`src/rtl/contador_multi_if.sv`:
```
// rtl/contador_multi_if.sv - pop/readout bus between FIFO monitor side and contador_multi
interface contador_multi_if #(
    parameter int NUM_CH = 5,
    parameter int CNT_W  = 5,
    parameter int IDX_W  = 3
);
    logic [NUM_CH-1:0] pop;
    logic              idle;
    logic              req;
    logic [IDX_W-1:0]  idx;
    logic              dump;
    logic [CNT_W-1:0]  data_out;
    logic [IDX_W-1:0]  data_idx;
    logic              valid;
    logic              busy;
    logic [NUM_CH-1:0] overflow;

    modport master (
        output pop, idle, req, idx, dump,
        input  data_out, data_idx, valid, busy, overflow
    );

    modport slave (
        input  pop, idle, req, idx, dump,
        output data_out, data_idx, valid, busy, overflow
    );
endinterface

```
`src/rtl/contador_multi.sv`:
```
// rtl/contador_multi.sv - per-channel FIFO pop counters with single-channel read and sequential dump
module contador_multi #(
    parameter int NUM_CH        = 5,
    parameter int CNT_W         = 5,
    parameter int IDX_W         = 3,
    parameter bit SATURATE      = 1'b1,
    parameter bit CLEAR_ON_READ = 1'b0
) (
    input  logic             clk,
    input  logic             reset_L,
    contador_multi_if.slave  bus
);
    localparam int PTR_W = IDX_W + 1;

    typedef enum logic [1:0] {ST_COUNT, ST_READ, ST_DUMP} state_t;

    state_t            state_q, state_d;
    logic [PTR_W-1:0]  ptr_q, ptr_d;
    logic [CNT_W-1:0]  cnt_q [NUM_CH];
    logic [CNT_W-1:0]  cnt_d [NUM_CH];
    logic [NUM_CH-1:0] ovf_q, ovf_d;
    logic [CNT_W-1:0]  data_q, data_d;
    logic [IDX_W-1:0]  didx_q, didx_d;
    logic              valid_q, valid_d;
    logic              busy_q, busy_d;

    logic              rd_en;
    logic [IDX_W-1:0]  rd_ch;
    logic              rd_sel;
    logic              ovf_evt;

    always_comb begin
        state_d = state_q;
        ptr_d   = ptr_q;
        data_d  = data_q;
        didx_d  = didx_q;
        valid_d = 1'b0;
        busy_d  = 1'b0;
        rd_en   = 1'b0;
        rd_ch   = '0;
        rd_sel  = 1'b0;
        ovf_evt = 1'b0;
        cnt_d   = cnt_q;
        ovf_d   = ovf_q;

        case (state_q)
            ST_COUNT: begin
                if (bus.idle && bus.dump) begin
                    // channel 0 goes out on the accepting edge, so ptr holds the next channel
                    state_d = ST_DUMP;
                    rd_en   = 1'b1;
                    rd_ch   = '0;
                    ptr_d   = PTR_W'(1);
                    busy_d  = 1'b1;
                end else if (bus.idle && bus.req && ({1'b0, bus.idx} < PTR_W'(NUM_CH))) begin
                    state_d = ST_READ;
                    rd_en   = 1'b1;
                    rd_ch   = bus.idx;
                end
            end
            ST_READ: begin
                state_d = ST_COUNT;
            end
            ST_DUMP: begin
                if (!bus.idle || (ptr_q >= PTR_W'(NUM_CH))) begin
                    state_d = ST_COUNT;
                    ptr_d   = '0;
                end else begin
                    rd_en  = 1'b1;
                    rd_ch  = ptr_q[IDX_W-1:0];
                    ptr_d  = ptr_q + PTR_W'(1);
                    busy_d = 1'b1;
                end
            end
            default: begin
                state_d = ST_COUNT;
                ptr_d   = '0;
            end
        endcase

        if (rd_en) begin
            valid_d = 1'b1;
            didx_d  = rd_ch;
        end

        for (int i = 0; i < NUM_CH; i++) begin
            ovf_evt = bus.pop[i] && (cnt_q[i] == '1);
            rd_sel  = rd_en && (rd_ch == IDX_W'(i));
            if (rd_sel) begin
                data_d = cnt_q[i];
            end
            // a pop coinciding with a clearing read is kept, not dropped
            if (CLEAR_ON_READ && rd_sel) begin
                cnt_d[i] = CNT_W'(bus.pop[i]);
                ovf_d[i] = ovf_evt;
            end else begin
                if (bus.pop[i]) begin
                    if (ovf_evt) begin
                        cnt_d[i] = SATURATE ? cnt_q[i] : '0;
                    end else begin
                        cnt_d[i] = cnt_q[i] + CNT_W'(1);
                    end
                end
                ovf_d[i] = ovf_q[i] | ovf_evt;
            end
        end
    end

    always_ff @(posedge clk or negedge reset_L) begin
        if (!reset_L) begin
            state_q <= ST_COUNT;
            ptr_q   <= '0;
            ovf_q   <= '0;
            data_q  <= '0;
            didx_q  <= '0;
            valid_q <= 1'b0;
            busy_q  <= 1'b0;
            for (int i = 0; i < NUM_CH; i++) begin
                cnt_q[i] <= '0;
            end
        end else begin
            state_q <= state_d;
            ptr_q   <= ptr_d;
            ovf_q   <= ovf_d;
            data_q  <= data_d;
            didx_q  <= didx_d;
            valid_q <= valid_d;
            busy_q  <= busy_d;
            cnt_q   <= cnt_d;
        end
    end

    assign bus.data_out = data_q;
    assign bus.data_idx = didx_q;
    assign bus.valid    = valid_q;
    assign bus.busy     = busy_q;
    assign bus.overflow = ovf_q;
endmodule
```
`src/flat_wrapper.sv`:
```
// flat-port wrapper written by rule: the top's interface ports become plain ports
module contador_multi_flat 
#(
    parameter int NUM_CH        = 5,
    parameter int CNT_W         = 5,
    parameter int IDX_W         = 3,
    parameter bit SATURATE      = 1'b1,
    parameter bit CLEAR_ON_READ = 1'b0
)
  (clk, reset_L, bus_pop, bus_idle, bus_req, bus_idx, bus_dump, bus_data_out, bus_data_idx, bus_valid, bus_busy, bus_overflow);
  contador_multi_if #(.NUM_CH(NUM_CH), .CNT_W(CNT_W), .IDX_W(IDX_W)) bus_i ();
  input  logic clk;
  input  logic reset_L;
  input wire logic [$bits(bus_i.pop)-1:0] bus_pop;
  input wire logic [$bits(bus_i.idle)-1:0] bus_idle;
  input wire logic [$bits(bus_i.req)-1:0] bus_req;
  input wire logic [$bits(bus_i.idx)-1:0] bus_idx;
  input wire logic [$bits(bus_i.dump)-1:0] bus_dump;
  output wire logic [$bits(bus_i.data_out)-1:0] bus_data_out;
  output wire logic [$bits(bus_i.data_idx)-1:0] bus_data_idx;
  output wire logic [$bits(bus_i.valid)-1:0] bus_valid;
  output wire logic [$bits(bus_i.busy)-1:0] bus_busy;
  output wire logic [$bits(bus_i.overflow)-1:0] bus_overflow;
  assign bus_i.pop = bus_pop;
  assign bus_i.idle = bus_idle;
  assign bus_i.req = bus_req;
  assign bus_i.idx = bus_idx;
  assign bus_i.dump = bus_dump;
  assign bus_data_out = bus_i.data_out;
  assign bus_data_idx = bus_i.data_idx;
  assign bus_valid = bus_i.valid;
  assign bus_busy = bus_i.busy;
  assign bus_overflow = bus_i.overflow;
  contador_multi #(.NUM_CH(NUM_CH), .CNT_W(CNT_W), .IDX_W(IDX_W), .SATURATE(SATURATE), .CLEAR_ON_READ(CLEAR_ON_READ)) u_core (.clk(clk), .reset_L(reset_L), .bus(bus_i));
endmodule
```
`config.mk`:
```
export PLATFORM = asap7
export DESIGN_NAME = contador_multi_flat
export DESIGN_NICKNAME = d
export VERILOG_FILES = /design/src/rtl/contador_multi_if.sv /design/src/rtl/contador_multi.sv /design/src/flat_wrapper.sv
export SDC_FILE = /design/constraint.sdc
export NUM_CORES = 1
export LEC_CHECK = 0
export BUFFER_PORTS_ARGS = -buffer_cell BUFx2_ASAP7_75t_R
export CORE_MARGIN = 1.2
export CORE_UTILIZATION = 50
export CORNER = WC
export CTS_CLUSTER_DIAMETER = 25
export DETAILED_ROUTE_END_ITERATION = 8
export GPL_TIMING_DRIVEN = 1
export PLACE_DENSITY = 0.71
export SYNTH_ARGS = -nofsm -noshare
export SYNTH_HDL_FRONTEND = slang
export SYNTH_SLANG_ARGS = --single-unit
```
`constraint.sdc`:
```
# times in ps, capacitances in fF
create_clock -name clk -period 605 [get_ports clk]
set_input_delay 121 -clock clk [delete_from_list [all_inputs] [get_ports clk]]
set_output_delay 121 -clock clk [all_outputs]
set_load 1 [all_outputs]
```
`asap7_excerpts/config.mk`:
```
# From asap7/config.mk (excerpt)
# A value set with ?= is a default, which the design's own settings replace.
export DONT_USE_CELLS          = *x1p*_ASAP7* *xp*_ASAP7*
export DONT_USE_CELLS          += SDF* ICG*
export MIN_ROUTING_LAYER       ?= M2
export MIN_CLK_ROUTING_LAYER   ?= M4
export MAX_ROUTING_LAYER       ?= M7
```
`asap7_excerpts/tech.lef`:
```
# From asap7/lef/asap7_tech_1x_201209.lef (excerpt)
LAYER M1
  TYPE ROUTING ;
  DIRECTION VERTICAL ;
  PITCH 0.036 ;
  WIDTH 0.018 ;
END M1
LAYER M2
  TYPE ROUTING ;
  DIRECTION HORIZONTAL ;
  WIDTH 0.018 ;
  PITCH 0.045 0.036 ;
END M2
LAYER M3
  TYPE ROUTING ;
  DIRECTION VERTICAL ;
  PITCH 0.036 ;
  WIDTH 0.018 ;
END M3
LAYER M4
  TYPE ROUTING ;
  DIRECTION HORIZONTAL ;
  PITCH 0.048 ;
  WIDTH 0.024 ;
END M4
LAYER M5
  TYPE ROUTING ;
  DIRECTION VERTICAL ;
  PITCH 0.048 ;
  WIDTH 0.024 ;
END M5
LAYER M6
  TYPE ROUTING ;
  DIRECTION HORIZONTAL ;
  PITCH 0.064 ;
  WIDTH 0.032 ;
END M6
LAYER M7
  TYPE ROUTING ;
  DIRECTION VERTICAL ;
  PITCH 0.064 ;
  WIDTH 0.032 ;
  TYPE ROUTING ;
  DIRECTION VERTICAL ;
END M7
# From asap7/lef/asap7sc7p5t_28_R_1x_220121a.lef (excerpt)
SITE asap7sc7p5t
  CLASS CORE ;
  SIZE 0.054 BY 0.270 ;
END asap7sc7p5t
```
`asap7_excerpts/setRC.tcl`:
```
# From asap7/setRC.tcl (excerpt)
# kohm/um and fF/um, for estimates until the routed wires are extracted.
set_layer_rc -layer M2 -resistance 4.62311E-02 -capacitance 1.84542E-01
set_layer_rc -layer M3 -resistance 3.63251E-02 -capacitance 1.53955E-01
set_layer_rc -layer M4 -resistance 2.03083E-02 -capacitance 1.89434E-01
set_layer_rc -layer M5 -resistance 1.93005E-02 -capacitance 1.71593E-01
set_layer_rc -layer M6 -resistance 1.18619E-02 -capacitance 1.76146E-01
set_layer_rc -layer M7 -resistance 1.25311E-02 -capacitance 1.47030E-01
set_wire_rc -signal -resistance 3.23151E-02 -capacitance 1.73323E-01
set_wire_rc -clock -resistance 5.13971E-02 -capacitance 1.44549E-01
```
`asap7_excerpts/cells.lib`:
```
/* Excerpt of the cell library that the flow read, with its values unchanged. Cells: for some kinds
   of gate, the type with the most instances after synthesis of the first run. It also covers part
   of the worst setup path after layout of the first run. Delay tables are given for some arcs of
   that path, cut to the rows and columns near its slews and loads. Units and nominal conditions,
   the same in each file, are given once. Other cells, attributes and tables are omitted. */
/* asap7/lib/NLDM/asap7sc7p5t_AO_RVT_SS_nldm_211120.lib.gz */
library (asap7sc7p5t_AO_RVT_SS_nldm_211120) {
  delay_model : table_lookup;
  capacitive_load_unit (1,ff);
  leakage_power_unit : "1pW";
  time_unit : "1ps";
  voltage_unit : "1V";
  nom_temperature : 100;
  nom_voltage : 0.63;
  operating_conditions (PVT_0P63V_100C) {
    process : 1;
    temperature : 100;
    voltage : 0.63;
  }
  lu_table_template (delay_template_7x7_x1) {
    variable_1 : input_net_transition;
    variable_2 : total_output_net_capacitance;
  }
  cell (AO21x1_ASAP7_75t_R) {
    area : 0.08748;
    leakage_power () {
      value : 1595.57;
    }
    pin (Y) {
      direction : output;
      function : "(A1 * A2) + (B)";
    }
    pin (A1) {
      direction : input;
      capacitance : 0.514506;
      rise_capacitance : 0.514506;
      fall_capacitance : 0.50706;
    }
    pin (A2) {
      direction : input;
      capacitance : 0.528252;
      rise_capacitance : 0.528014;
      fall_capacitance : 0.528252;
    }
    pin (B) {
      direction : input;
      capacitance : 0.529141;
      rise_capacitance : 0.525341;
      fall_capacitance : 0.529141;
    }
  }
  cell (AO31x2_ASAP7_75t_R) {
    area : 0.23328;
    pin (Y) {
      direction : output;
      function : "(A1 * A2 * A3) + (B)";
      timing () {
        related_pin : "A1";
        timing_sense : positive_unate;
        timing_type : combinational;
        cell_rise (delay_template_7x7_x1) {
          index_1 ("20, 40");
          index_2 ("1.44, 2.88, 5.76");
          values ( \
            "34.2396, 39.9936, 50.1091", \
            "40.0748, 45.8327, 55.9359" \
          );
        }
      }
    }
    pin (A1) {
      direction : input;
      capacitance : 1.02485;
      rise_capacitance : 1.01623;
      fall_capacitance : 1.02485;
    }
    pin (A2) {
      direction : input;
      capacitance : 0.952211;
      rise_capacitance : 0.952211;
      fall_capacitance : 0.949866;
    }
    pin (A3) {
      direction : input;
      capacitance : 0.942882;
      rise_capacitance : 0.942882;
      fall_capacitance : 0.938257;
    }
    pin (B) {
      direction : input;
      capacitance : 0.85922;
      rise_capacitance : 0.85922;
      fall_capacitance : 0.8588;
    }
  }
}
/* asap7/lib/NLDM/asap7sc7p5t_INVBUF_RVT_SS_nldm_220122.lib.gz */
library (asap7sc7p5t_INVBUF_RVT_SS_nldm_211120) {
  lu_table_template (delay_template_7x7_x1) {
    variable_1 : input_net_transition;
    variable_2 : total_output_net_capacitance;
  }
  cell (INVx1_ASAP7_75t_R) {
    area : 0.04374;
    leakage_power () {
      value : 707.158;
    }
    pin (Y) {
      direction : output;
      function : "!A";
      timing () {
        related_pin : "A";
        timing_sense : negative_unate;
        timing_type : combinational;
        cell_rise (delay_template_7x7_x1) {
          index_1 ("40, 80, 160, 320");
          index_2 ("1.44, 2.88");
          values ( \
            "26.8262, 36.9058", \
            "36.0015, 49.924", \
            "47.861, 67.3146", \
            "63.2034, 89.6068" \
          );
        }
      }
    }
    pin (A) {
      direction : input;
      capacitance : 0.578766;
      rise_capacitance : 0.578766;
      fall_capacitance : 0.578112;
    }
  }
}
/* asap7/lib/NLDM/asap7sc7p5t_SEQ_RVT_SS_nldm_220123.lib */
library (asap7sc7p5t_SEQ_RVT_SS_nldm_220123) {
  lu_table_template (delay_template_7x7) {
    variable_1 : input_net_transition;
    variable_2 : total_output_net_capacitance;
  }
  cell (DFFASRHQNx1_ASAP7_75t_R) {
    area : 0.37908;
    leakage_power () {
      value : 4004.39;
    }
    pin (QN) {
      direction : output;
      function : "IQN";
      timing () {
        related_pin : "CLK";
        timing_sense : non_unate;
        timing_type : rising_edge;
        cell_fall (delay_template_7x7) {
          index_1 ("20, 40, 80");
          index_2 ("2.88, 5.76, 11.52");
          values ( \
            "109.433, 129.978, 162.66", \
            "116.347, 136.878, 169.595", \
            "127.4, 147.952, 180.674" \
          );
        }
      }
    }
    pin (CLK) {
      direction : input;
      capacitance : 0.433982;
      rise_capacitance : 0.433982;
      fall_capacitance : 0.433396;
    }
    pin (D) {
      direction : input;
      capacitance : 0.527811;
      rise_capacitance : 0.527811;
      fall_capacitance : 0.521693;
    }
    pin (RESETN) {
      direction : input;
      capacitance : 0.704025;
      rise_capacitance : 0.704025;
      fall_capacitance : 0.701066;
    }
    pin (SETN) {
      direction : input;
      capacitance : 1.02641;
      rise_capacitance : 1.02641;
      fall_capacitance : 1.0259;
    }
    ff (IQN,IQNN) {
      clear : "!SETN";
      clocked_on : "CLK";
      next_state : "!D";
      preset : "!RESETN";
    }
  }
}
/* asap7/lib/NLDM/asap7sc7p5t_SIMPLE_RVT_SS_nldm_211120.lib.gz */
library (asap7sc7p5t_SIMPLE_RVT_SS_nldm_211120) {
  lu_table_template (delay_template_7x7_x1) {
    variable_1 : input_net_transition;
    variable_2 : total_output_net_capacitance;
  }
  cell (AND4x1_ASAP7_75t_R) {
    area : 0.10206;
    pin (Y) {
      direction : output;
      function : "(A * B * C * D)";
      timing () {
        related_pin : "A";
        timing_sense : positive_unate;
        timing_type : combinational;
        cell_rise (delay_template_7x7_x1) {
          index_1 ("20, 40, 80");
          index_2 ("1.44, 2.88");
          values ( \
            "49.0651, 60.0527", \
            "54.798, 65.6762", \
            "64.7437, 75.8849" \
          );
        }
      }
    }
    pin (A) {
      direction : input;
      capacitance : 0.553061;
      rise_capacitance : 0.552403;
      fall_capacitance : 0.553061;
    }
    pin (B) {
      direction : input;
      capacitance : 0.510941;
      rise_capacitance : 0.510941;
      fall_capacitance : 0.502132;
    }
    pin (C) {
      direction : input;
      capacitance : 0.507309;
      rise_capacitance : 0.507309;
      fall_capacitance : 0.496968;
    }
    pin (D) {
      direction : input;
      capacitance : 0.526481;
      rise_capacitance : 0.526481;
      fall_capacitance : 0.514802;
    }
  }
  cell (NAND2x1_ASAP7_75t_R) {
    area : 0.08748;
    leakage_power () {
      value : 1019.9;
    }
    pin (Y) {
      direction : output;
      function : "(!A) + (!B)";
    }
    pin (A) {
      direction : input;
      capacitance : 0.924899;
      rise_capacitance : 0.924899;
      fall_capacitance : 0.89242;
    }
    pin (B) {
      direction : input;
      capacitance : 0.924444;
      rise_capacitance : 0.924352;
      fall_capacitance : 0.924444;
    }
  }
}
```
# After elaboration in Yosys (flattened, before gate mapping)
# Cells that the tools add are included.
[word_totals]
mem_bits_rw = 0
word_cells = 93
input_bits = 13
n_memories = 0
out_inout_bits = 15
latch_bits = 0
regBits = 46
mem_bits_ro = 0
[classes]
shift = 0
mul = 0
n_mux = 23
add_sub_neg = 6
reduce_logical = 25
n_div = 0
n_lt_le_gt_ge = 2
n_bitwise = 11
n_eq_ne = 14
[ops]
columns = ["cell", "count"]
rows = [
  ["$add 5x1->5 const B", 5],
  ["$eq 5x5->1 const B", 5],
  ["$mux 5", 5],
  ["$reduce_and 2->1", 7],
  ["$logic_and 1x1->1", 13],
  ["$pmux 4 s3", 1],
  ["$mux 3", 3],
  ["$mux 4", 2],
  ["$eq 3x2->1 const B", 2],
  ["$mux 2", 3],
  ["$not 1->1", 6],
  ["$pmux 3 s2", 1],
  ["$mux 1", 5],
  ["$or 1x1->1", 5],
  ["$reduce_bool 5->1", 1],
  ["$add 4x1->4 const B", 1],
  ["$ge 4x3->1 const B", 1],
  ["$ne 2x1->1 const B", 2],
  ["$pmux 1 s2", 2],
  ["$pmux 2 s2", 1],
  ["$eq 3x1->1 const B", 1],
  ["$eq 3x3->1 const B", 1],
  ["$logic_not 3->1", 1],
  ["$lt 3x3->1 const B", 1],
  ["6 further kinds", 6],
]

# Depth between registers and ports, before layout
# Gate-level depths: netlist of the first run.
[logic_depth]
word_depth = 12
mapped_depth = 8
mapped_depth_nobuf = 7

# Worst setup path after synthesis of the first run
# No wires, ideal clock.
[synth_path]
path_kind = "input to register"
from = "input port bus_idx[0]"
to = "register u_core.data_q[4], in the netlist u_core.bus.data_out[4]"
n_path_buf = 1
path_stages = 7
path_slack_ps = 136.5
required_ps = 567.7
setup_time_ps = 37.3
arrival_time_ps = 431.2
path_cell_list = "OA21x2 -> OR5x2 -> OA21x2 -> BUFx6f -> OR3x1 -> AND3x1 -> AOI21x1"
[synth_via]
elab_chain_cells = 11
word_cells_on_any_way = 23
classes_between = "1 x order compare; 4 x eq/ne; 10 x mux; 8 x reduce/logical"
[synth_lines]
columns = ["element", "line", "source"]
rows = [
  ["start: declaration", "flat_wrapper.sv:17", "input wire logic [$bits(bus_i.idx)-1:0] bus_idx;"],
  ["$lt 3x3->1", "contador_multi.sv:55", "end else if (bus.idle && bus.req && ({1'b0, bus.idx} < PTR_W'(NUM_CH))) begin"],
  ["$logic_and 1x1->1", "contador_multi.sv:55", ""],
  ["$mux 3", "contador_multi.sv:55", ""],
  ["$mux 3", "contador_multi.sv:48", "if (bus.idle && bus.dump) begin"],
  ["$pmux 3 s2", "contador_multi.sv:46", "case (state_q)"],
  ["$eq 3x1->1", "contador_multi.sv:88", "rd_sel = rd_en && (rd_ch == IDX_W'(i));"],
  ["$logic_and 1x1->1", "contador_multi.sv:88", ""],
  ["$mux 5 (4 in a row)", "contador_multi.sv:89", "if (rd_sel) begin"],
  ["end signal: assignment", "contador_multi.sv:125", "data_q <= data_d;"],
  ["end: declaration", "contador_multi.sv:22", "logic [CNT_W-1:0] data_q, data_d;"],
]
# Several ways; a longest one is shown, not always the timed one.
# A chain may end at the register's enable or synchronous reset.

# Worst setup path in the final report of the first run
[layout_path]
from = "register u_core.state_q[1]"
to = "register u_core.data_q[1], in the netlist u_core.bus.data_out[1]"
[layout_via]
elab_chain_cells = 8
word_cells_on_any_way = 19
classes_between = "5 x eq/ne; 6 x mux; 8 x reduce/logical"
[layout_lines]
columns = ["element", "line", "source"]
rows = [
  ["start: declaration", "contador_multi.sv:17", "state_t state_q, state_d;"],
  ["start signal: assignment", "contador_multi.sv:122", "state_q <= state_d;"],
  ["$eq 2x2->1 or $logic_not 2->1 (tied branches)", "contador_multi.sv:46", ""],
  ["$pmux 3 s2", "contador_multi.sv:46", ""],
  ["$eq 3x1->1", "contador_multi.sv:88", ""],
  ["$logic_and 1x1->1", "contador_multi.sv:88", ""],
  ["$mux 5 (4 in a row)", "contador_multi.sv:89", ""],
]
# Several ways; a longest one is shown, not always the timed one.

# Use of the excerpt's cells after synthesis of the first run
[synth_cells_by_type]
columns = ["lib_cell", "count", "total_area_um2"]
rows = [
  ["DFFASRHQNx1", 45, 17.059],
  ["INVx1", 44, 1.925],
  ["NAND2x1", 23, 2.012],
  ["AO21x1", 14, 1.225],
  ["AO31x2", 3, 0.700],
  ["AND4x1", 1, 0.102],
  ["other types (23)", 100, 10.891],
  ["all cells", 230, 33.913],
]

# Cell delays on the worst setup path of the routed design of the first run
# Loads are pin plus wire capacitance. Wire resistance can move a delay away from a plain table lookup.
[layout_launch]
path_kind = "register to register"
launch_clk_at_ps = 79.1
[layout_path_arcs]
columns = ["lib_cell", "arc", "edges", "input_wire_delay_ps", "in_slew_ps", "load_fF", "arc_delay_ps"]
rows = [
  ["DFFASRHQNx1", "CLK -> QN", "rise -> fall", 0.0, 55.9, 4.72, 133.4],
  ["INVx1", "A -> Y", "fall -> rise", 0.9, 82.0, 2.76, 49.1],
  ["AND4x1", "A -> Y", "rise -> rise", 0.1, 59.4, 2.87, 70.4],
  ["AO21x1", "B -> Y", "rise -> rise", 0.3, 53.8, 12.02, 105.0],
  ["AND2x2", "A -> Y", "rise -> rise", 3.2, 184.5, 3.28, 65.2],
  ["AO31x2", "A1 -> Y", "rise -> rise", 0.2, 35.1, 0.57, 35.2],
]
[layout_capture]
arrival_time_ps = 542.2
required_ps = 657.9
path_slack_ps = 115.7

==> results of run 1 <==
## sequential cells by signal, indices dropped and copies added (netlist names)
register,count
u_core.bus.valid,1
u_core.bus.data_out,5
u_core.bus.busy,1
u_core.ptr_q,3
u_core.state_q,2
u_core.cnt_q,25
u_core.bus.overflow,5
u_core.bus.data_idx,3
## power breakdown
group	switching, mW	internal (mW)
clock	0.0197	0.0122
combinational	0.0312	0.0380
sequential	0.0190	0.0864
total	0.0699	0.137
## worst max-delay path by stage
stage | cells after the start | start | endpoint
finish | 5 | u_core.state_q[1] | u_core.bus.data_out[1]
global route | 5 | u_core.state_q[1] | u_core.bus.data_out[1]
CTS | 5 | u_core.state_q[1] | u_core.bus.data_out[1]
detailed placement | 7 | bus_idx[1] | u_core.bus.data_out[4]
global placement | 7 | bus_idx[1] | u_core.bus.data_out[4]
floorplan | 7 | bus_idx[0] | u_core.bus.data_out[4]
## cell families after synthesis
group / Yosys count / share of synthesized area, %
xor gates and xnor gates: 9 / 4.26
buffers and inverters: 50 / 7.44
DFF: 45 / 50.3
and+or+nand+nor: 70 / 19.0
other: 1 / 0.129
AOI/OAI and AO/OA: 55 / 18.8
## cell usage in the layout (no fill, tap or decap)
cell | synthesis | routed
DFFASRHQNx1 | 45 | 45
TIEHIx1 | 1 | 45
INVx1 | 44 | 44
BUFx2 | 2 | 34
NAND2x1 | 23 | 23
AO21x1 | 14 | 14
OAI21x1 | 13 | 13
AND3x1 | 10 | 10
OR3x1 | 10 | 10
OA21x2 | 10 | 10
OR4x1 | 8 | 8
AND2x2 | 7 | 7
AOI21x1 | 7 | 7
XNOR2x2 | 6 | 6
OAI22x1 | 5 | 5
OR5x1 | 3 | 3
OR2x2 | 3 | 3
NOR2x1 | 3 | 3
XOR2x2 | 3 | 3
AO31x2 | 3 | 3
AND4x1 | 1 | 1
NAND3x1 | 1 | 1
OR5x2 | 1 | 1
INVx3 | 1 | 1
AO32x1 | 1 | 1
AOI22x1 | 1 | 1
OA211x2 | 1 | 1
BUFx8 | 0 | 1
## layer usage
metal	vias to the layer above	routed length [um]	track usage, %
M7	-	0	0
M6	0	0	0
M5	0	21	1.90
M4	21	44	2.15
M3	94	244	11.5
M2	1161	198	13.6
M1	858	-	-
## cell type report
class                   count  share of cell area [%]
clock buffers               7                    1.54
inverters                  45                    5.04
multi-input cells         134                    36.0
flip-flops and latches     45                    43.0
well taps                  58                    4.26
tie cells                  45                    4.96
repair buffers             28                    5.15
## worst reg2reg max path, delay by kind of cell (launching register included)
family                 cells  stage delay [ps]
AO/OA/AOI/OAI              2              141
buffers and inverters      1               50
flip-flops                 1              133
AND/OR/NAND/NOR            2              139
## per-stage QoR
stage | power (mW) | hold WS (ps)
global placement | 0.177 | 80.0
CTS | 0.208 | 64.8
finish | 0.207 | 67.0
global route | 0.216 | 60.9
floorplan | 0.163 | 77.6
detailed placement | 0.178 | 81.3
==> results.md, run 1 <==
Final layout:
- The number of filler instances in the final layout is 361.
- The cell area after layout is roughly 40 um2.
- The final layout contains around 320 nets.
- The final design utilization is 62.1%.
- The area taken by multi-input logic gates is approximately 14 um2.
- Relative to the synthesized area, the layout overhead comes to 16.9%.
- In the final layout, flip-flops and latches occupy 17.1 um2.
- Excluding fillers, the count of instances in the completed layout stands at about 360.
- 0 antenna diodes ended up in the layout.
- The fraction of final layout cells with drive strength greater than 1 is 23.0%.

Logic synthesis:
- After synthesis, the cell types taking the most area are DFFASRHQNx1, NAND2x1, INVx1.
- The share of synthesized area in the top cell type comes to 50.3%.
- The area of the mapped netlist is 33.9 um2.
- Among all cell types in the netlist, the one instantiated most often is DFFASRHQNx1.
- The sequential element share of the synthesized area is ~50%.
- The average instance in the mapped netlist occupies 0.147 um2.
- In this run, distinct cell masters in the synthesized netlist total 29.
- Synthesis inferred 45 register bits.
- The cell taking the most area after synthesis is DFFASRHQNx1.
- By count the netlist is led by DFFASRHQNx1, INVx1, NAND2x1, AO21x1, OAI21x1.
- For this run, the number of Yosys warnings is 1.
- Synthesis handed over a netlist of 230 instances.
- In the synthesized netlist the dominant register cell turns out to be DFFASRHQNx1.
- In the synthesized netlist the async set-or-reset flop fraction comes to 100%.

Placed design:
- Routability-driven placement finished with a final weighted congestion of 0.552.
- Before CTS, the worst setup slack after placement is around 97 ps.
- Summing all placed instances gives a cell area of about 39 um2.
- The post-placement cell count is 355.
- The number of port buffers is 27.
- Once detailed placement completed, the half-perimeter wirelength came to 405 um.

STA:
- Clock skew on the completed layout was measured at 7.73 ps.
- The accumulated negative setup slack is 0 ps.
- Setup repair after global routing left no endpoint under its margin.
- The worst path meets setup with roughly 120 ps of slack.
- Setup violations remaining at the end of the flow were counted as 0.
- The number of hold violations in the final report is 0.
- Counting I/O delays and the setup requirement, the final critical path takes between 400 and 500 ps.
- Measured against its own limit, the worst slew margin works out to 19.6%.
- The portion of the clock cycle consumed by the worst path in the final layout is around 81%.
- The final count of pins violating max slew came to 0.
- The slew at the pin with the worst max-slew slack is ~260 ps.
- The peak clock frequency supported by timing is 2.04 GHz.

Global route:
- The remaining global-route overflow is 0.
- The combined global-route utilization of all metal layers is 5.94%.
- The number of global-route vias before repair is around 2000.
- The pin count of the biggest net entering global routing is 40.
- The first-pass GRT wire length is 873 um.

Floorplanning:
- The floorplan step set the die width to 10.6 um.
- The die covers 113 um2.
- The count of pins on the block boundary is 28.
- Once the floorplan was initialized, standard cells occupied 53.1% of the core.
- In this run the standard cell core region covers 63.8 um2.
- After floorplanning, the core was divided into 29 placement rows.
- The die is 10.6 um tall.

CTS:
- The tree is rooted in a BUFx2.
- The number of sinks on the clock net is 45.
- The post-cts sizing count is 0.
- The number of CTS-inserted buffers is 5.
- Counting along the longest clock path gives a buffer depth of 2.
- The number of hold buffers added after CTS was 0.
- The insertion delay of the later-clocked pin in the worst-skew pair is approximately 80 ps.
- The clock-pin slew of the registers on the worst-case setup and hold paths is 57 ps.
- The post-CTS repair timing setup buffer count is 0.
- TritonCTS built the clock tree.
- The number of H-tree levels is 2.

Pwr:
- The leakage dissipation is 360 nW.
- The peak supply drop is 1.07 mV.
- The power density of the placed cells is 5220 nW/um2.

Run:
- The tool flagged a number of max-cap violations equal to 0.

Critical path:
- The worst setup path is of the reg2reg kind.
- The worst setup slack for register-to-register paths is 116 ps.
- Traced cell by cell, the critical path runs through INVx1 > AND4x1 > AO21x1 > AND2x2 > AO31x2.
- The startpoint of the lowest-slack register-to-register path is u_core.state_q[1].
- Measured in cells, the most critical reg-to-reg path has a length of 5.
- The kind of cell adding the most delay to the critical path is compound AO/OA/AOI/OAI gates.
- Of all nets on the critical path, the largest fanout is 12.
- The cell with the biggest individual delay on the critical path is DFFASRHQNx1.
- The worst setup path is launched from a flip-flop.
- The arrival time at the worst endpoint is 542 ps.
- Together, buffers and inverters on the worst path number 1.
- The end of the worst register-to-register path is u_core.bus.data_out[1].
- The required time of the worst setup path is 658 ps.
- STA classifies the critical path endpoint as a flip-flop.
- The delay contributed by the slowest stage of the critical path is ~130 ps.

Worst hold path:
- The worst hold path begins at bus_pop[2].
- The worst-case hold path end point is u_core.cnt_q[10].
- The min-delay analysis places its worst path in the category in2reg.
- Along the worst hold path, the cell count comes to 2.

Routing:
- After detailed routing, the number of vias per cell comes to approximately 5.9.
- For this block, the routed nets add up to 508 um of wire.
- For this run, design rule violations remaining after detail routing come to 0.
- The average detailed-routed wire length per instance is 1.40 um.
- The count of antenna-violating nets left after detailed routing is 0.
- Summing over every cut layer, the via total after detailed routing is 2134.
- In this run, the number of DRC markers left after iteration 0 of detailed routing was 27.
- For this run, the detailed router's first-pass iteration total came to 3.

Run status:
- The flow ran to the end, and the final reports show no timing, DRC or antenna violations.
No activity file was read; power rests on OpenSTA's default activity.
==> run 2, diff against run 1 <==
--- a/config.mk
+++ b/config.mk
@@ -12,7 +12,7 @@
 export CTS_CLUSTER_DIAMETER = 25
 export DETAILED_ROUTE_END_ITERATION = 8
 export GPL_TIMING_DRIVEN = 1
-export PLACE_DENSITY = 0.71
+export PLACE_DENSITY = 0.74
 export SYNTH_ARGS = -nofsm -noshare
 export SYNTH_HDL_FRONTEND = slang
 export SYNTH_SLANG_ARGS = --single-unit
==> constraint.sdc (replaced) <==
# times in ps, capacitances in fF
create_clock -name clk -period 450 [get_ports clk]
set_input_delay 90 -clock clk [delete_from_list [all_inputs] [get_ports clk]]
set_output_delay 90 -clock clk [all_outputs]
set_load 1 [all_outputs]
==> results.md, run 2 (synthesis gave the netlist of run 1 again) <==
Routing:
- The ratio of routed vias to standard cells is 5.77.
- For this run, design rule violations remaining after detail routing come to 0.
- The count of antenna-violating nets left after detailed routing is 0.
- Wires add up to 529 um.
- The first-pass iteration count of the detailed router is 3.
- After the first detailed-routing iteration, the DRC count stood at 30.
- The average detailed-routed wire length per instance is approximately 1.4 um.
- The detailed router placed between 2000 and 2500 vias in this run.

STA:
- The number of hold violations in the final report is 0.
- Setup violations remaining at the end of the flow were counted as 0.
- The post-route minimum period is 441 ps.
- The slew at the pin with the worst max-slew slack is around 150 ps.
- After routing, the total negative slack on setup checks comes to 0 ps.
- The portion of the clock cycle consumed by the worst path in the final layout is 98.1%.
- Derived from the worst setup path, the maximum achievable clock frequency is 2.27 GHz.
- The worst pin sits at a relative slew slack of a little over half.
- Clock skew on the completed layout was measured at 8.68 ps.
- Hold is met by 17.5 ps.
- The final count of pins violating max slew is 0.

Critical path:
- For the worst flop-to-flop path, the logic depth is 7.
- The nature of the critical path startpoint is a flip-flop.
- The start-to-end type of the worst setup path is reg2reg.
- The kind of cell adding the most delay to the critical path is compound AO/OA/AOI/OAI gates.
- The slowest stage of the critical path is the DFFASRHQNx1 cell.
- The required time of the worst setup path is 506 ps.
- The critical path endpoint category is a flip-flop.
- For this run, the slowest stage of the critical path takes 110 ps.
- At the worst endpoint, the arrival time is 497 ps.
- Setup slack on the worst reg-to-reg path comes out at 9 ps.
- The end of the worst register-to-register path is u_core.bus.data_out[1].
- Walking the worst path, the cells encountered are BUFx2 > INVx1 > AND4x1 > NAND2x1 > OA21x2 > OAI22x1 > AO31x2.
- The critical-path maximum fanout is 8.
- The number of buffers and inverters on the critical path is 2.
- The startpoint identified for the worst register-to-register timing path is u_core.state_q[1].

Pwr:
- The logic gate share of total power is 36.2%.
- Power spread over the standard cell area amounts to 6930 nW/um2.
- The switching part of the total power is 33.7%.
- Across the VDD grid, the largest voltage drop is 1.90 mV.
- The sequential group share of total power is 48.8%.
- The clock network power share is between 10% and 20%.
- The net load switching power is 0.0961 mW.
- Summed over all cells, the static leakage comes to 389 nW.
- Internal power comes to 0.189 mW.

Floorplanning:
- The vertical die dimension is 10.6 um.
- The die covers 113 um2.
- The initial cell density of the core is 53.1%.
- The die extent in x is 10.6 um.
- For this design the top-level I/O count stands at 28.
- The core box area is between 60 and 70 um2.
- The row count is 29.

CTS:
- The count of hold-fix buffers inserted at cts is 0.
- Once the clock tree was built, the setup fixing pass inserted 0 buffers.
- The insertion delay of the later-clocked pin in the worst-skew pair is 81 ps.
- Once the clock tree was built, the resizer swapped 0 gates to a different size.
- The master cell of the clock root buffer is BUFx2.
- The longest clock path from root to sink contains 2 buffers.
- The number of CTS-inserted buffers is 5.
- The clock tree from TritonCTS is built.
- Counting every sink on the clock net gives 45.
- The clock-pin slew of the registers on the worst-case setup and hold paths is 56 ps.
- The number of H-tree levels is 2.

Run:
- The max-cap check violation count is 0.

Global route:
- Summed over all layers, the global routing overflow is 0.
- The number of global-route vias before repair is 2115.
- The combined global-route utilization of all metal layers is 6.05%.
- The first-pass GRT wire length is 900 um.
- Entering global routing, the biggest net connects 25 pins.

Worst hold path:
- The min-delay analysis places its worst path in the category in2async.

Placed design:
- The post-place instance area is 40.4 um2.
- The HPWL after detailed placement is roughly 430 um.
- During placement, the flow inserted port buffers numbering 27.
- The last weighted congestion value of the routability-driven placer is between 0.5 and 0.6.

Final layout:
- The fraction of final layout cells with drive strength greater than 1 is 27.6%.
- The largest register by flop count is u_core.cnt_q.
- In the layout the commonest cells are BUFx2, DFFASRHQNx1, TIEHIx1, INVx1, NAND2x1.
- The leading cell type in the layout, fill and taps excluded is BUFx2.
- The cell area after layout is 41.2 um2.
- After the last flow step, the layout net total stands at about 340.
- Compared with the post-synthesis result, the final layout area differs by 21.4%.
- 0 antenna diodes ended up in the layout.
- The register with the most flip-flops in the layout has 25 of them.

Run status:
- The flow ran to the end, and the final reports show no timing, DRC or antenna violations.
==> run 2: cell types whose count changed in the layout (fill, tap and decap cells not counted), sizes merged <==
cell / delta
BUF: +19
==> run 2: area by class of cell <==
cell class | count | area, um2
inverters | 45 | 2.00
multi-input cells | 134 | 14.3
tie cells | 45 | 1.97
flip-flops and latches | 45 | 17.1
repair buffers | 47 | 3.54
well taps | 58 | 1.69
clock buffers | 7 | 0.612
fillers | 390 | 22.7
==> run 2: per-layer routing <==
layer	share of wire [%]	up-vias	wire [um]	track usage (%)
M3	49	82	261	12.1
M6	0	0	0	0
M7	0	-	0	0
M1	-	896	-	-
M2	40	1204	211	13.4
M4	6.6	18	35	2.04
M5	4.0	0	21	2.08
==> run 2: how the worst max path moves through the flow <==
stage	start	endpoint	slack, ps	cells past startpoint
3_3_place_gp	bus_idx[0]	u_core.bus.data_out[3]	-0.1	9
5_1_grt	u_core.state_q[1]	u_core.bus.data_out[1]	-5	7
2_1_floorplan	u_core.state_q[1]	u_core.bus.data_out[4]	9	7
3_5_place_dp	bus_idx[1]	u_core.bus.data_out[3]	-4	9
6_report	u_core.state_q[1]	u_core.bus.data_out[1]	9	7
4_1_cts	u_core.state_q[1]	u_core.bus.data_out[1]	12	7
==> run 2: power by group through the flow <==
stage	clock (mW)	combinational, mW	sequential (mW)
floorplan	0	0.0780	0.141
global placement	0	0.101	0.142
detailed placement	0	0.102	0.143
CTS	0.0437	0.103	0.140
global route	0.0466	0.109	0.141
finish	0.0429	0.103	0.139
==> run 2: through the flow <==
step	setup WS, ps	power, mW	utilization [%]	cells
floorplan	9.20	0.219	-	274
global placement	-0.134	0.243	63.3	372
detailed placement	-4.46	0.245	63.3	372
CTS	12.3	0.286	64.2	379
global route	-4.65	0.297	64.5	381
finish	8.65	0.285	64.5	381
==> run 3, diff against run 2 <==
--- a/config.mk
+++ b/config.mk
@@ -5,7 +5,7 @@
 export SDC_FILE = /design/constraint.sdc
 export NUM_CORES = 1
 export LEC_CHECK = 0
-export BUFFER_PORTS_ARGS = -buffer_cell BUFx2_ASAP7_75t_R
+export BUFFER_PORTS_ARGS = -buffer_cell BUFx4_ASAP7_75t_R
 export CORE_MARGIN = 1.2
 export CORE_UTILIZATION = 50
 export CORNER = WC
==> constraint.sdc (replaced) <==
# times in ps, capacitances in fF
create_clock -name clk -period 350 [get_ports clk]
set_input_delay 70 -clock clk [delete_from_list [all_inputs] [get_ports clk]]
set_output_delay 70 -clock clk [all_outputs]
set_load 1 [all_outputs]
==> results.md, run 3 (synthesis gave the netlist of run 1 again) <==
Run status:
- The flow ran to the end, but the final reports show violations.
- The checks that failed: negative setup slack.

Final layout:
- The fraction of final layout cells with drive strength greater than 1 is 36.3%.
- The leading cell type in the layout, fill and taps excluded is BUFx2.
- From synthesis to final layout, the design area changed by 32.4%.
- After the flow finishes, the layout carries non-filler instances totaling 416.
- The register with the most flip-flops in the layout has 25 of them.
- Leaving out fill and tap cells, the most frequent cells in the layout are BUFx2, DFFASRHQNx1, TIEHIx1, INVx1, BUFx4.
- The number of inserted diodes is 0.
- The final design utilization is 70.3%.
- The number of nets in the finished design is between 300 and 400.
- Counting flops per register, the top entry is u_core.cnt_q.

Global route:
- The number of global-route vias before repair is 2290.
- The first-pass GRT wire length is 973 um.
- Entering global routing, the biggest net connects 46 pins.
- Global routing used 6.64% of the available tracks across all layers.
- After global routing the overflow that remains totals 0.

STA:
- The slew at the pin with the worst max-slew slack is 157 ps.
- The final count of pins violating max slew is 0.
- The number of hold violations in the final report came to 0.
- The portion of the clock cycle consumed by the worst path in the final layout is 116%.
- The clock skew is 9.76 ps.
- Setup repair after global routing could not meet its margin everywhere.
- The setup slack of the critical path after layout is -56.7 ps.
- The peak clock frequency supported by timing is 2.46 GHz.
- The worst pin sits at a relative slew slack of 50.9%.
- Setup total negative slack on the finished layout was measured at -410 ps.
- Setup violations remaining at the end of the flow were counted as 12.
- The post-route minimum period is 407 ps.

CTS:
- The number of CTS-inserted buffers is 5.
- The clock tree from TritonCTS is built.
- After clock tree synthesis, the clock-pin slew on the worst setup and hold paths is 64 ps.
- The cell sitting at the root of the clock tree is a BUFx2.
- The number of H-tree levels is 2.
- The insertion delay of the later-clocked pin in the worst-skew pair is 83 ps.
- The clock tree buffer depth is 2.
- The number of sinks on the clock net is 45.

Critical path:
- The start-to-end type of the worst setup path is reg2reg.
- The kind of cell adding the most delay to the critical path is compound AO/OA/AOI/OAI gates.
- The critical path goes through BUFx3 > NAND2x2 > OR4x1 > OA211x2 > AO21x1 > AOI21x1 > AO21x1.
- In this design, the stage delay of the slowest critical-path cell is between 100 and 150 ps.
- Together, buffers and inverters on the worst path number 1.
- STA puts the critical path data arrival time at 462 ps.
- Of all nets on the critical path, the largest fanout is 5.
- The worst setup slack for register-to-register paths is -57 ps.
- The end of the worst register-to-register path is u_core.bus.data_out[2].
- The cell repeated most along the worst path is AO21x1.
- The worst reg-to-reg path cell count is 7.
- For the worst setup path, the data required time is 405 ps.
- The startpoint identified for the worst register-to-register timing path is u_core.state_q[0].
- The nature of the critical path startpoint is a flip-flop.
- STA classifies the critical path endpoint as a flip-flop.
- The largest individual stage delay along the critical path comes from the cell DFFASRHQNx1.

Worst hold path:
- The tightest min-delay check is of the in2async type.

Floorplanning:
- The area enclosed by the die boundary is 113 um2.
- Pin placement for this block handled 28 I/O pins.
- Once the floorplan was initialized, standard cells occupied 53.1% of the core.
- The die extent in x is 10.6 um.
- The vertical die dimension is 10.6 um.
- The row count is 29.
- After floorplanning, the core was sized to cover ~64 um2.

Placed design:
- Timing analysis after detailed placement gives a worst setup slack of -103 ps.
- After detailed placement, the design holds a cell count of 399.
- The number of port buffers is 27.
- Routability-driven placement finished with a final weighted congestion of 0.520.
- Detailed placement finished with a half-perimeter wire length of 464 um.

Routing:
- Detailed routing inserted a total of 2432 vias.
- The pre-antenna-repair detailed-routing pass consisted of 4 iterations.
- After detailed routing, the M4 layer carries ~51 um of wire.
- For this run, design rule violations remaining after detail routing come to 0.
- Detailed routing placed a total of 281 um of wire on M3.
- The ratio of routed vias to standard cells is 5.85.
- The number of DRC violations after detailed-routing iteration 0 is 34.
- The average detailed-routed wire length per instance is 1.38 um.
- For this block, wires on M2 add up to 223 um.
- The total length of routed wires is around 570 um.
- The count of nets left with antenna violations once routing finished came out at 0.

Pwr:
- The leakage dissipation is 480 nW.
- In this run the power density over the cells is slightly below 9000 nW/um2.
- The design draws 0.396 mW.
- The peak supply drop is 2.79 mV.

Run:
- Across the run, the number of max-cap violations was 0.
run 3: cell types whose count changed in the layout (fill, tap and decap cells not counted), sizes merged:
cell,delta
BUF,+32
OA21,+2
INV,+1
run 3: per-layer routing:
metal	up-vias	part of all wire (%)	GRT usage, %
M4	17	8.9	2.55
M5	0	3.1	1.93
M2	1333	39	14.8
M1	969	-	-
M7	-	0	0
M6	0	0	0
M3	113	49	13.2
run 3: what timing repair did:
item | CTS | global route
gates resized for setup | 8 | 6
hold buffers | 0 | 0
setup endpoints to repair | 11 | 13
setup buffers | 6 | 1
pin swaps | 3 | 3
cloned | 2 | 0
endpoints found under the hold margin | 0 | 0
run 3: how the worst max path moves through the flow:
| stage | slack [ps] | end | depth (start not counted) | startpoint |
|---|---|---|---|---|
| CTS | -54 | u_core.bus.data_out[2] | 6 | u_core.state_q[1] |
| global placement | -99 | u_core.bus.data_out[4] | 7 | bus_idx[0] |
| global route | -65 | u_core.bus.data_out[0] | 7 | u_core.state_q[0] |
| floorplan | -84 | u_core.bus.data_out[1] | 7 | u_core.state_q[1] |
| detailed placement | -103 | u_core.bus.data_out[4] | 7 | bus_idx[0] |
| finish | -57 | u_core.bus.data_out[2] | 7 | u_core.state_q[0] |
run 3: layout make-up:
cell class / count / area [um2]
Tie cell: 45 / 1.97
Tap cell: 58 / 1.69
Fill cell: 353 / 18.9
Timing Repair Buffer: 79 / 6.84
Sequential cell: 45 / 17.1
Multi-Input combinational cell: 136 / 14.7
Inverter: 45 / 2.01
Clock inverter: 1 / 0.0729
Clock buffer: 7 / 0.612
run 3: metrics by stage:
step | hold slack, ps | cell area (um2)
2_1_floorplan | 41.8 | 35.9
3_3_place_gp | 80.9 | 43.2
4_1_cts | 7.58 | 44.7
5_1_grt | 4.91 | 44.9
3_5_place_dp | 81.6 | 43.2
6_report | 5.70 | 44.9
run 3: report_power, final:
| group | switching [mW] | leakage [nW] | internal, mW | total (mW) |
|---|---|---|---|---|
| clock | 0.0363 | 10.0 | 0.0221 | 0.0585 |
| combinational | 0.0760 | 348 | 0.0927 | 0.169 |
| sequential | 0.0187 | 123 | 0.149 | 0.168 |
run 3: worst register-to-register path, delay by kind of cell, from the launching register on:
| kind | cells | stage delay, ps |
|---|---|---|
| and+or+nand+nor | 2 | 91 |
| AOI/OAI and AO/OA | 4 | 149 |
| buffers and inverters | 1 | 38 |
| DFF | 1 | 104 |
